[config.mk]
export PLATFORM = asap7
export DESIGN_NAME = seq_shift_add_multiplier
export DESIGN_NICKNAME = d
export VERILOG_FILES = /design/src/rtl/mult_pkg.sv /design/src/rtl/addsub_row.sv /design/src/rtl/full_adder.sv /design/src/rtl/seq_shift_add_multiplier.sv
export SDC_FILE = /design/constraint.sdc
export NUM_CORES = 1
export LEC_CHECK = 0
export ABC_AREA = 1
export BUFFER_PORTS_ARGS = -buffer_cell BUFx2_ASAP7_75t_R
export CAP_MARGIN = 10
export CORE_UTILIZATION = 43
export CORNER = TC
export CTS_CLUSTER_SIZE = 16
export DETAILED_ROUTE_END_ITERATION = 8
export PLACE_DENSITY_LB_ADDON = 0.15
export SLEW_MARGIN = 40
export SYNTH_ARGS = -nofsm -noshare
export SYNTH_HDL_FRONTEND = slang
export SYNTH_SLANG_ARGS = --single-unit
[constraint.sdc]
# times in ps, capacitances in fF
create_clock -name clk_i -period 610 [get_ports clk_i]
set_input_delay 91.5 -clock clk_i [delete_from_list [all_inputs] [get_ports clk_i]]
set_output_delay 91.5 -clock clk_i [all_outputs]
set_load 2 [all_outputs]
[src/rtl/mult_pkg.sv]
// Shared types and helpers for the sequential shift-add multiplier.
package mult_pkg;

    typedef enum logic [1:0] {
        StIdle = 2'd0,
        StRun  = 2'd1,
        StDone = 2'd2
    } state_t;

    localparam logic MODE_UNSIGNED = 1'b0;
    localparam logic MODE_SIGNED   = 1'b1;

    function automatic int unsigned cnt_width(input int unsigned width);
        return $clog2(width);
    endfunction

endpackage

[src/rtl/addsub_row.sv]
// Ripple add/subtract of one partial-product row: sum = acc + pp, or acc - pp when sub_i is set.
module addsub_row #(
    parameter int unsigned Width = 8
) (
    input  logic [Width-1:0] acc_i,
    input  logic [Width-1:0] pp_i,
    input  logic             sub_i,
    output logic [Width-1:0] sum_o
);

    logic [Width-1:0] b_inv;
    logic [Width-1:0] carry;

    assign b_inv    = pp_i ^ {Width{sub_i}};
    assign carry[0] = sub_i;

    for (genvar i = 0; i < Width - 1; i++) begin : g_fa
        full_adder u_fa (
            .a_i  (acc_i[i]),
            .b_i  (b_inv[i]),
            .ci_i (carry[i]),
            .s_o  (sum_o[i]),
            .co_o (carry[i+1])
        );
    end

    // Arithmetic is modulo 2^Width, so the top bit needs no carry-out.
    assign sum_o[Width-1] = acc_i[Width-1] ^ b_inv[Width-1] ^ carry[Width-1];

endmodule

[src/rtl/full_adder.sv]
// One-bit full-adder cell.
module full_adder (
    input  logic a_i,
    input  logic b_i,
    input  logic ci_i,
    output logic s_o,
    output logic co_o
);

    assign s_o  = a_i ^ b_i ^ ci_i;
    assign co_o = (a_i & b_i) | (a_i & ci_i) | (b_i & ci_i);

endmodule

[src/rtl/seq_shift_add_multiplier.sv]
// Sequential WIDTH x WIDTH multiplier, one partial-product row per enabled cycle,
// unsigned or two's-complement, with valid/ready handshakes on both sides.
module seq_shift_add_multiplier
    import mult_pkg::*;
#(
    parameter int unsigned WIDTH = 4
) (
    input  logic               clk_i,
    input  logic               rst_i,
    input  logic               ena_i,
    input  logic               in_valid_i,
    output logic               in_ready_o,
    input  logic               signed_mode_i,
    input  logic [WIDTH-1:0]   a_i,
    input  logic [WIDTH-1:0]   b_i,
    output logic               out_valid_o,
    input  logic               out_ready_i,
    output logic [2*WIDTH-1:0] p_o
);

    localparam int unsigned PW   = 2 * WIDTH;
    localparam int unsigned CntW = cnt_width(WIDTH);

    state_t          state_q, state_d;
    logic [CntW-1:0] cnt_q, cnt_d;
    logic [PW-1:0]   acc_q, acc_d;
    logic [PW-1:0]   p_q, p_d;
    logic [WIDTH-1:0] a_q, a_d;
    logic [WIDTH-1:0] b_q, b_d;
    logic            mode_q, mode_d;

    logic [PW-1:0] a_ext, pp, row_sum;
    logic          last_step, sub;

    assign last_step = (cnt_q == CntW'(WIDTH - 1));
    // The multiplier sign bit carries weight -2^(WIDTH-1) in signed mode.
    assign sub       = (mode_q == MODE_SIGNED) && last_step;
    assign a_ext     = (mode_q == MODE_SIGNED) ? {{WIDTH{a_q[WIDTH-1]}}, a_q}
                                               : {{WIDTH{1'b0}}, a_q};
    assign pp        = a_ext << cnt_q;

    addsub_row #(
        .Width (PW)
    ) u_row (
        .acc_i (acc_q),
        .pp_i  (pp),
        .sub_i (sub),
        .sum_o (row_sum)
    );

    assign in_ready_o  = (state_q == StIdle) && ena_i;
    assign out_valid_o = (state_q == StDone);
    assign p_o         = p_q;

    always_comb begin
        state_d = state_q;
        cnt_d   = cnt_q;
        acc_d   = acc_q;
        p_d     = p_q;
        a_d     = a_q;
        b_d     = b_q;
        mode_d  = mode_q;
        if (ena_i) begin
            unique case (state_q)
                StIdle: begin
                    if (in_valid_i) begin
                        a_d     = a_i;
                        b_d     = b_i;
                        mode_d  = signed_mode_i;
                        acc_d   = '0;
                        cnt_d   = '0;
                        state_d = StRun;
                    end
                end
                StRun: begin
                    if (b_q[cnt_q]) begin
                        acc_d = row_sum;
                    end
                    cnt_d = cnt_q + CntW'(1);
                    if (last_step) begin
                        p_d     = acc_d;
                        state_d = StDone;
                    end
                end
                StDone: begin
                    if (out_ready_i) begin
                        state_d = StIdle;
                    end
                end
                default: state_d = StIdle;
            endcase
        end
    end

    always_ff @(posedge clk_i) begin
        if (rst_i) begin
            state_q <= StIdle;
            cnt_q   <= '0;
            acc_q   <= '0;
            p_q     <= '0;
            a_q     <= '0;
            b_q     <= '0;
            mode_q  <= MODE_UNSIGNED;
        end else begin
            state_q <= state_d;
            cnt_q   <= cnt_d;
            acc_q   <= acc_d;
            p_q     <= p_d;
            a_q     <= a_d;
            b_q     <= b_d;
            mode_q  <= mode_d;
        end
    end

endmodule

* Yosys cells after proc, flatten, opt, wreduce, memory -nomap -nowiden
Index checks and enable logic that the tools add are counted.
Storage, ports and cells: flip-flop bits (word level) 29, bits in latches 0, RAM bits 0, ROM bits 0, bits of input ports 14, output and inout port bits 10, word-level logic and storage cells 88, memories 0
Operators by class: $add $sub $neg 1, multiply operators 0, divide/modulo/power cells 0, order comparisons 1, equality and inequality tests 6, shift-type cells 1, multiplexer cells 12, bitwise gates (word level) 52, reduce and logical (&&, ||, !) cells 8
Operator list (count):
- two-way mux 8 bit | 3
- bitwise AND 1 bit | 21
- one-hot mux 8 bit (2 select lines) | 1
- bitwise XOR 1 bit | 16
- bitwise OR 1 bit | 14
- AND reduction 3 bit | 3
- two-way mux 2 bit | 4
- << shifter 8 x 2 -> 8 bit | 1
- bitwise XOR 8 bit | 1
- one-hot mux 2 bit (3 select lines) | 1
- equality test 2 bit (second input constant) | 2
- inequality test 2 bit (second input constant) | 2
- one-hot mux 2 bit (2 select lines) | 1
- AND reduction 4 bit | 1
- < comparator 2 x 3 -> 1 bit (second input constant) | 1
- adder 2 x 1 -> 2 bit (second input constant) | 1
- binary-select mux 1 bit (select 2 bit) | 1
- equality test 2 x 1 -> 1 bit (second input constant) | 1
- logical AND 1 bit | 2
- zero test 2 bit | 1
- inequality test 2 x 1 -> 1 bit (second input constant) | 1
- nonzero test 2 bit | 1
- two-way mux 1 bit | 1

* Depth between registers and ports, before layout
Gate-level depths: netlist of the first run.
depth in word-level cells 27, gate-level depth with buffers 18, gate-level depth less buffers 17

* By module
Synthesis of the first run repeated with hierarchy kept, for this count alone.
Second synthesis, totals: cells, all modules 242, area total of the unflattened synthesis 29.787 um2
By module, submodules not included:
- seq_shift_add_multiplier | instances 1, cells an instance 210, area an instance 25.559 um2, sequential area each 8.456 um2
- full_adder | instances 7, cells an instance 3, area an instance 0.350 um2, sequential area each 0.000 um2
- addsub_row | instances 1, cells an instance 11, area an instance 1.779 um2, sequential area each 0.000 um2

* Worst setup path after synthesis of the first run
OpenSTA, ideal clock, no wires.
path kind reg-to-reg, start register cnt_q[0], end register acc_q[6], setup time 21.2 ps, data arrival time 401.2 ps, required time 588.8 ps, slack 187.6 ps, stages on the path, launching flop included 19, path buffers 1, clock period less this slack 422.4 ps, cells stage by stage DFFHQNx1 > BUFx12f > NOR2x2 > NAND2x2 > OAI21x1 > NOR2x2 > AOI21x1 > NAND2x1 > AOI21x1 > OAI21x1 > NOR2x1 > INVx2 > AOI21x1 > OAI21x1 > NOR2x2 > NOR2x2 > AND3x2 > OAI21x1 > AOI21x1
On the way: longest elaborated chain between the ends 24, elaborated cells on any way between the ends 40, those cells by class eq/ne: 1; shift: 1; mux: 4; bitwise: 33; reduce/logical: 1
RTL lines:
- from (decl) | line seq_shift_add_multiplier.sv:25 | logic [CntW-1:0] cnt_q, cnt_d;
- from (signal assigned) | line seq_shift_add_multiplier.sv:106 | cnt_q <= cnt_d;
- equality test 2 bit | line seq_shift_add_multiplier.sv:35 | assign last_step = (cnt_q == CntW'(WIDTH - 1));
- logical AND 1 bit | line seq_shift_add_multiplier.sv:37 | assign sub = (mode_q == MODE_SIGNED) && last_step;
- bitwise XOR 8 bit | line addsub_row.sv:14 | assign b_inv = pp_i ^ {Width{sub_i}};
- bitwise AND 1 bit | line full_adder.sv:11 | assign co_o = (a_i & b_i) | (a_i & ci_i) | (b_i & ci_i);
- bitwise OR 1 bit (2 in a row) | line full_adder.sv:11
- bitwise AND 1 bit | line full_adder.sv:11
- bitwise OR 1 bit (2 in a row) | line full_adder.sv:11
- bitwise AND 1 bit | line full_adder.sv:11
- [3 not listed]
- bitwise OR 1 bit (2 in a row) | line full_adder.sv:11
- bitwise AND 1 bit | line full_adder.sv:11
- bitwise OR 1 bit (2 in a row) | line full_adder.sv:11
- bitwise AND 1 bit | line full_adder.sv:11
- bitwise OR 1 bit (2 in a row) | line full_adder.sv:11
- bitwise XOR 1 bit | line full_adder.sv:10 | assign s_o = a_i ^ b_i ^ ci_i;
- two-way mux 8 bit * | line seq_shift_add_multiplier.sv:76 | if (b_q[cnt_q]) begin
- one-hot mux 8 bit (2 select lines) * | line seq_shift_add_multiplier.sv:64 | unique case (state_q)
- to (signal assigned) | line seq_shift_add_multiplier.sv:99 | acc_q <= '0;
- to (signal assigned) | line seq_shift_add_multiplier.sv:107 | acc_q <= acc_d;
- to (decl) | line seq_shift_add_multiplier.sv:26 | logic [PW-1:0] acc_q, acc_d;
Every way passes the cells marked *; elsewhere a longest branch is shown, timed or not. The select of a mux whose other input is x is not followed. A chain may end at the register's enable or synchronous reset.

* Worst setup path in the final report of the first run
start register cnt_q[1], end register acc_q[6]
Same word-level chain as after synthesis.

==> results of run 1 <==
logic make-up after synthesis:
family          synth area share (%)
compound gates                  32.0
xor+xnor                        7.08
buf+inv                         9.24
flops                           28.5
simple gates                    23.2
metal layers:
metal / share of wire [%] / GRT usage, % / up-vias
M1: - / - / 856
M2: 44 / 12.9 / 1077
M3: 49 / 12.6 / 47
M4: 4.5 / 2.21 / 15
M5: 2.9 / 1.75 / 0
M6: 0 / 0 / 0
M7: 0 / 0 / -
final timing paths:
check	endpoint	slack, ps
max	acc_q[6]	109
min	p_o[7]	65
max reg2reg	acc_q[6]	109
min reg2reg	p_o[7]	65
where the power goes:
group          internal, mW  total [mW]  leakage, nW  switching [mW]
sequential           0.0582      0.0608         6.41         0.00257
combinational       0.00842      0.0203         22.9          0.0119
clock                0.0129      0.0321        0.546          0.0191
total                0.0795       0.113         29.9          0.0336
flip-flops by register name, summed over array words and instances (netlist names):
register / flops
cnt_q: 2
state_q: 2
mode_q: 1
acc_q: 8
b_q: 4
p_o: 8
a_q: 4
synthesized netlist by cell type, drive strengths merged:
cell,n,area share [%]
AND2,10,3.1
AO22,1,0.44
XOR2,13,7.1
OA21,7,2.4
OR3,2,0.59
OAI21,20,7.9
INV,43,6.6
OR2,1,0.29
NAND3,1,0.54
NOR3,2,1.1
BUF,8,2.6
AOI21,28,11
OA211,11,4.3
AO21,20,5.9
DFFHQN,29,29
NOR2,26,8.5
AND3,6,1.8
NAND2,24,7.3
area by class of cell:
type / instances / area (µm²)
repair buffers: 23 / 1.68
inverters: 43 / 1.97
multi-input cells: 172 / 18.5
fillers: 381 / 34.0
flip-flops and latches: 29 / 8.46
well taps: 60 / 1.75
clock buffers: 7 / 0.554
worst max-delay path: cells and delay by family (launching register included):
| kind | cells | cell delay (ps) |
|---|---|---|
| simple gates | 6 | 185 |
| compound gates | 8 | 178 |
| flops | 1 | 108 |
| buf+inv | 1 | 14 |
==> flow_metrics.py, run 1 <==
metrics = {
    "timing": {
        "relSlewSlack_pct": 54.0,
        "hold_viol": 0,
        "finalCritPeriodShare_pct": 82.1,
        "holdWs_ps": 64.9,
        "min_period_ps": 501,
        "rsz0062_at_grt": "no",
        "setup-violations-final": 0,
        "drv_slew": 0,
        "fin_skew_ps": 4.08,
        "clock.fmax_mhz": 2000,
        "worst_slew_pin_slew_ps": 147,
        "finalSetupTns_ps": 0,
        "layout_setup_ws_ps": 109,
    },
    "clock_network": {
        "root_buffer": "BUFx2",
        "cts.clk_slew.worst_paths_ps": 27,
        "cts_max_level": 2,
        "cts_tree": "done",
        "holdBufCountCts": 0,
        "cts_resized": 0,
        "clk_path_buf_depth": 2,
        "cts_setup_buffers": 0,
        "clk_latency_ps": 49,
        "cts_sinks": 29,
        "cts_made_buffers": 5,
    },
    "route": {
        "via_per_inst": 5.97,
        "ant_nets": 0,
        "drc_errors": 0,
        "wl_m2_um": 213,
        "first_iter_violations": 12,
        "wl_m4_um": 22,
        "vias": 1995,
        "wl_per_cell_um": 1.46,
        "first_pass_iters": 2,
        "drt_wl_total_um": 489,
        "wl_m3_um": 239,
    },
    "critical_path": {
        "crit_path_cell_trace": "NOR3x1 -> AOI21x1 -> AOI21x1 -> NAND2x1 -> AOI21x1 -> OAI21x1 -> NOR2x1 -> INVx2 -> AOI21x1 -> OAI21x1 -> NOR2x2 -> NOR2x2 -> AND3x2 -> OAI21x1 -> AOI21x1",
        "crit_slowest_cell": "DFFHQNx1",
        "cp_max_fo": 13,
        "max_stage_delay_ps": 108,
        "crit_arrival_ps": 537,
        "r2r-start": "cnt_q[1]",
        "setup.worst_path.end_class": "flop",
        "cp.required_ps": 646,
        "reg2reg_depth": 15,
        "critPathKind": "reg -> reg",
        "startpoint_type": "flop",
        "crit_path_start": "cnt_q[1]",
        "path_common_cell": "AOI21x1",
    },
    "place": {
        "dp_hpwl_um": 383,
        "gp_congestion": 0.536,
        "dpl_cell_area_um2": 32.3,
        "io_buffer_count": 23,
        "post-place-ws_ps": 112,
        "dpl.cell_count": 327,
    },
    "finish": {
        "final_common_cell": "INVx1",
        "area_growth_syn_to_layout_pct": 10.8,
        "finish.utilization_pct": 49.1,
        "stdcell_count": 334,
        "nNetsFinal": 288,
        "layout-drive-gt1-share_pct": 29.6,
        "stdcell_area_um2": 32.9,
        "final_cell_mix": "40 x INVx1, 29 x DFFHQNx1, 29 x BUFx2",
        "diodes": 0,
    },
    "pwr": {
        "peakVddDrop_v": 0.000936,
        "leakage_nw": 29.9,
        "p_per_area_nw_per_um2": 3440,
        "total_power_mw": 0.113,
    },
    "floorplan": {
        "io_pins": 24,
        "die_w_um": 10.3,
        "initial_core_util_pct": 44.3,
        "die-area_um2": 106,
        "die_h_um": 10.3,
        "placementRows": 30,
        "core_area_um2": 66.9,
    },
    "hold_path": {
        "worstHoldPathCells": 2,
        "hold_path_class": "reg -> reg",
        "min_from": "p_o[7]",
    },
    "grt": {
        "grt_max_degree": 21,
        "grt_pass1_wl_um": 850,
        "grt_pass1_vias": 1986,
        "grtUsageTotal_pct": 6.10,
        "grt_overflow_total": 0,
    },
    "synthesis": {
        "syn_area_per_cell_um2": 0.118,
        "synth_area_um2": 29.7,
        "netlist_instances": 252,
        "synth_nets": 266,
        "ys_ff_latch": 29,
        "synth_cell_type_count": 27,
        "yosys_warnings": 1,
        "ys_seq_area_share_pct": 28.5,
    },
    "status": {
        "status": "completed",
    },
    "flow_run": {
        "max_cap_violations": 0,
    },
}
Power figures use the tool's default switching activity.
==> run 2: changes to the inputs <==
clock period = 420 ps   (was 610 ps; I/O delays follow)
==> run 2 against run 1 <==
- the run now ends with setup timing unresolved
- design area grew 7.8%
- global-route usage is essentially flat
- clock-buffer cell count grew 1
- fmax grew 19%
- largest power group unchanged
==> flow_metrics.py, run 2 (synthesis results as in run 1) <==
metrics = {
    "status": {
        "status": "finished with violations",
        "violations": "setup timing",
    },
    "timing": {
        "holdWs_ps": 34.5,
        "finalCritPeriodShare_pct": 100,
        "fin_skew_ps": 4.45,
        "hold_viol": 0,
        "clock.fmax_mhz": 2370,
        "min_period_ps": 422,
        "worst_slew_pin_slew_ps": 151,
        "relSlewSlack_pct": 52.8,
        "rsz0062_at_grt": "yes",
        "drv_slew": 0,
        "setup-violations-final": 2,
        "layout_setup_ws_ps": -1.69,
    },
    "finish": {
        "stdcell_area_um2": 35.4,
        "final_cell_mix": "39 x INVx1, 29 x DFFHQNx1, 28 x AOI21x1, 28 x BUFx2, 23 x NAND2x1",
        "finish.utilization_pct": 52.9,
        "regArea_um2": 8.46,
        "nNetsFinal": 311,
        "final_common_cell": "INVx1",
        "multi_input_area_um2": 18.6,
        "nFillCells": 353,
        "diodes": 0,
        "area_growth_syn_to_layout_pct": 19.4,
        "layout-drive-gt1-share_pct": 35.6,
    },
    "route": {
        "wl_per_cell_um": 1.36,
        "wl_m3_um": 240,
        "drc_errors": 0,
        "vias": 2081,
        "drt_wl_total_um": 486,
        "wl_m4_um": 34,
        "ant_nets": 0,
        "wl_m2_um": 200,
        "via_per_inst": 5.81,
        "first_iter_violations": 46,
        "first_pass_iters": 3,
    },
    "grt": {
        "grt_overflow_total": 0,
        "grt_max_degree": 21,
        "grt_pass1_wl_um": 851,
        "grtUsageTotal_pct": 6.12,
        "grt_pass1_vias": 2043,
    },
    "clock_network": {
        "holdBufCountCts": 0,
        "cts_tree": "done",
        "clk_path_buf_depth": 2,
        "cts_sinks": 29,
        "cts_made_buffers": 5,
        "cts.clk_slew.worst_paths_ps": 30,
        "root_buffer": "BUFx2",
        "cts_max_level": 2,
        "clk_latency_ps": 51,
    },
    "pwr": {
        "leakage_nw": 35.3,
        "peakVddDrop_v": 0.00122,
        "p_per_area_nw_per_um2": 5140,
    },
    "floorplan": {
        "die_h_um": 10.3,
        "initial_core_util_pct": 44.3,
        "core_area_um2": 66.9,
        "die-area_um2": 106,
        "die_w_um": 10.3,
        "io_pins": 24,
        "placementRows": 30,
    },
    "place": {
        "io_buffer_count": 23,
        "dpl_cell_area_um2": 34.3,
        "dp_hpwl_um": 393,
        "gp_congestion": 0.542,
    },
    "critical_path": {
        "cp_max_fo": 7,
        "reg2reg_slack_ps": -2,
        "cp.required_ps": 458,
        "setup.worst_path.end_class": "flop",
        "crit_arrival_ps": 459,
        "startpoint_type": "flop",
        "critPathKind": "reg -> reg",
    },
    "hold_path": {
        "hold_path_class": "in -> reg",
    },
    "flow_run": {
        "max_cap_violations": 0,
    },
}
==> run 2: cell count changes in the layout (fill, tap and decap cells not counted), sizes merged <==
cell  previous run  this run
BUF             30        54
==> run 2: final timing paths <==
| path | from | end | depth (start not counted) |
|---|---|---|---|
| min reg2reg | p_o[7] | p_o[7] | 2 |
| max | cnt_q[0] | p_o[6] | 18 |
| max reg2reg | cnt_q[0] | p_o[6] | 18 |
| min | rst_i | acc_q[6] | 2 |
==> run 2: layout make-up <==
type                       instances  area share [%]
inverter                          43            5.60
tap                               60            4.94
clock buffer                       8            2.26
multi-input combinational        172            52.4
timing repair buffer              46            10.9
sequential                        29            23.9
==> run 2: worst max-delay path, stage by stage (launching register included) <==
cell	delay, ps
DFFHQNx1	62
BUFx3	31
INVx5	14
NAND2x1	18
AOI21x1	11
AO21x1	24
XOR2x2	34
INVx1	15
OAI21x1	14
OAI21x1	21
BUFx3	25
AOI21x1	13
OAI21x1	16
AOI21x1	20
NOR2x1	21
INVx2	14
AND3x4	29
NOR2x1	13
AOI21x1	13
==> run 2: routing by layer <==
layer	vias to the layer above	share of wire, %	GRT usage [%]
M5	0	2.3	1.71
M7	-	0	0
M4	17	7.0	2.43
M3	77	49	12.5
M2	1085	41	13.0
M6	0	0	0
M1	902	-	-
==> run 2: repair_timing <==
item	CTS	global route
gates cloned	0	0
resized for setup	1	0
pin swaps	8	3
endpoints found under the setup margin	3	6
setup buffers	4	0
==> run 2: where the power goes <==
group | switching, mW | total (mW) | leakage [nW] | internal [mW]
registers | 0.00189 | 0.0863 | 6.41 | 0.0844
clock network | 0.0299 | 0.0605 | 0.921 | 0.0306
logic | 0.0198 | 0.0352 | 27.9 | 0.0154
==> run 2: stage by stage <==
stage / setup slack (ps) / power (mW) / setup TNS [ps] / instances
2_1_floorplan: -1.44 / 0.118 / -2.81 / 252
6_report: -1.69 / 0.182 / -2.44 / 358
3_5_place_dp: -3.99 / 0.125 / -7.36 / 346
3_3_place_gp: 0.451 / 0.125 / 0 / 346
5_1_grt: -21.7 / 0.187 / -99.9 / 358
4_1_cts: -2.85 / 0.184 / -6.62 / 358
==> run 3: changes to the inputs <==
CORE_UTILIZATION = 53   (was 43)
REMOVE_ABC_BUFFERS = 1   (was default)
==> run 3 against run 2 <==
- largest power group unchanged
- highest routed layer unchanged
- via count grew 2.9%
- wire length fell by 0.62%
- fmax decreased by 0.31%
- clock-buffer cell count shrank 1
- the run still ends with setup timing unresolved
- critical path depth unchanged
- sequential cell count is the same
- power down 5.9%
- critical path type unchanged
- largest cell class unchanged
==> flow_metrics.py, run 3 (synthesis results as in run 1) <==
metrics = {
    "finish": {
        "layout-drive-gt1-share_pct": 36.8,
        "stdcell_count": 356,
        "stdcell_area_um2": 35.5,
        "nNetsFinal": 315,
        "final_cell_mix": "39 x INVx1, 29 x DFFHQNx1, 29 x BUFx2",
        "diodes": 0,
        "area_growth_syn_to_layout_pct": 19.5,
        "final_common_cell": "INVx1",
    },
    "timing": {
        "hold_viol": 0,
        "fin_skew_ps": 4.83,
        "rsz0062_at_grt": "yes",
        "holdWs_ps": 34.8,
        "worst_slew_pin_slew_ps": 153,
        "layout_setup_ws_ps": -2.98,
        "finalSetupTns_ps": -7.75,
        "finalCritPeriodShare_pct": 101,
        "drv_slew": 0,
        "setup-violations-final": 3,
        "clock.fmax_mhz": 2360,
        "min_period_ps": 423,
        "relSlewSlack_pct": 52.3,
    },
    "floorplan": {
        "die_h_um": 9.48,
        "io_pins": 24,
        "die_w_um": 9.48,
        "initial_core_util_pct": 54.6,
        "core_area_um2": 54.3,
        "die-area_um2": 89.9,
        "placementRows": 27,
    },
    "route": {
        "wl_per_cell_um": 1.36,
        "drt_wl_total_um": 483,
        "first_pass_iters": 2,
        "drc_errors": 0,
        "vias": 2142,
        "first_iter_violations": 15,
        "ant_nets": 0,
        "via_per_inst": 6.02,
    },
    "critical_path": {
        "reg2reg_depth": 18,
        "crit_arrival_ps": 461,
        "r2r-start": "cnt_q[0]",
        "setup.worst_path.end_class": "flop",
        "critPathKind": "reg -> reg",
        "reg2reg_to": "p_o[6]",
        "startpoint_type": "flop",
        "reg2reg_slack_ps": -3,
        "cp_max_fo": 6,
        "crit_path_start": "cnt_q[0]",
        "cp.required_ps": 458,
    },
    "place": {
        "io_buffer_count": 23,
        "dp_hpwl_um": 379,
        "dpl.cell_count": 341,
        "dpl_cell_area_um2": 34.0,
        "gp_congestion": 0.524,
    },
    "clock_network": {
        "cts.clk_slew.worst_paths_ps": 30,
        "cts_max_level": 2,
        "cts_tree": "done",
        "cts_made_buffers": 5,
        "clk_path_buf_depth": 2,
        "cts_sinks": 29,
        "root_buffer": "BUFx2",
        "clk_latency_ps": 51,
        "holdBufCountCts": 0,
    },
    "hold_path": {
        "worstHoldPathCells": 2,
        "whs_endpoint": "acc_q[7]",
        "hold_path_class": "in -> reg",
        "min_from": "rst_i",
    },
    "grt": {
        "grtUsageTotal_pct": 7.24,
        "grt_pass1_vias": 2017,
        "grt_overflow_total": 0,
        "grt_pass1_wl_um": 816,
        "grt_max_degree": 21,
    },
    "pwr": {
        "p_per_area_nw_per_um2": 4830,
        "leakage_nw": 35.8,
        "peakVddDrop_v": 0.00105,
    },
    "status": {
        "status": "finished with violations",
        "violations": "setup timing",
    },
    "flow_run": {
        "max_cap_violations": 0,
    },
}
## run 3: layer usage
metal | vias up | global-route usage (%) | routed length [µm]
M1 | 911 | - | -
M2 | 1137 | 15.1 | 188
M3 | 77 | 14.7 | 248
M4 | 17 | 2.76 | 32
M5 | 0 | 2.69 | 14
M6 | 0 | 0 | 0
M7 | - | 0 | 0
## run 3: power by group
group	total [mW]	internal, mW	leakage (nW)	switching, mW
logic	0.0356	0.0155	28.7	0.0201
registers	0.0864	0.0845	6.41	0.00191
clock network	0.0493	0.0197	0.622	0.0296
## run 3: stage by stage
stage | utilization, % | setup slack, ps | total power [mW]
after floorplan | - | -46.3 | 0.116
after global placement | 62.6 | -8.18 | 0.124
after CTS | 64.1 | -10.3 | 0.171
after global routing | 65.3 | -20.9 | 0.177
final | 65.3 | -2.98 | 0.171
after detailed placement | 62.6 | -15.2 | 0.124
## run 3: worst max-delay path, cell delays in order (launching register included)
cell	delay, ps
DFFHQNx1	58
BUFx6f	27
NOR2x2	15
NAND2x2	17
OAI21x1	16
NOR2x2	16
AOI21x1	29
NOR2x1	23
OAI21x1	22
OAI21x1	23
BUFx6f	23
AOI21x1	12
OAI21x1	15
AOI21x1	19
NOR2x1	21
INVx2	14
AND3x4	30
NOR2x1	13
AOI21x1	13
## run 3: timing repair
item,in CTS,in global routing
pin swaps,1,9
endpoints found under the setup margin,5,6
gates resized for setup,0,5
setup buffers,2,5
## run 3: area by class of cell
class	count	area [µm²]
sequential	29	8.46
clock buffer	7	0.554
inverter	43	1.98
multi-input combinational	172	18.6
timing repair buffer	50	4.18
fill	321	18.9
clock inverter	1	0.0729
tap	54	1.57
## run 3: worst max-delay path by stage
stage	endpoint	slack (ps)
final	p_o[6]	-3
after detailed placement	acc_q[6]	-15
after CTS	p_o[6]	-10
after floorplan	p_o[6]	-46
after global routing	acc_q[6]	-21
after global placement	acc_q[6]	-8
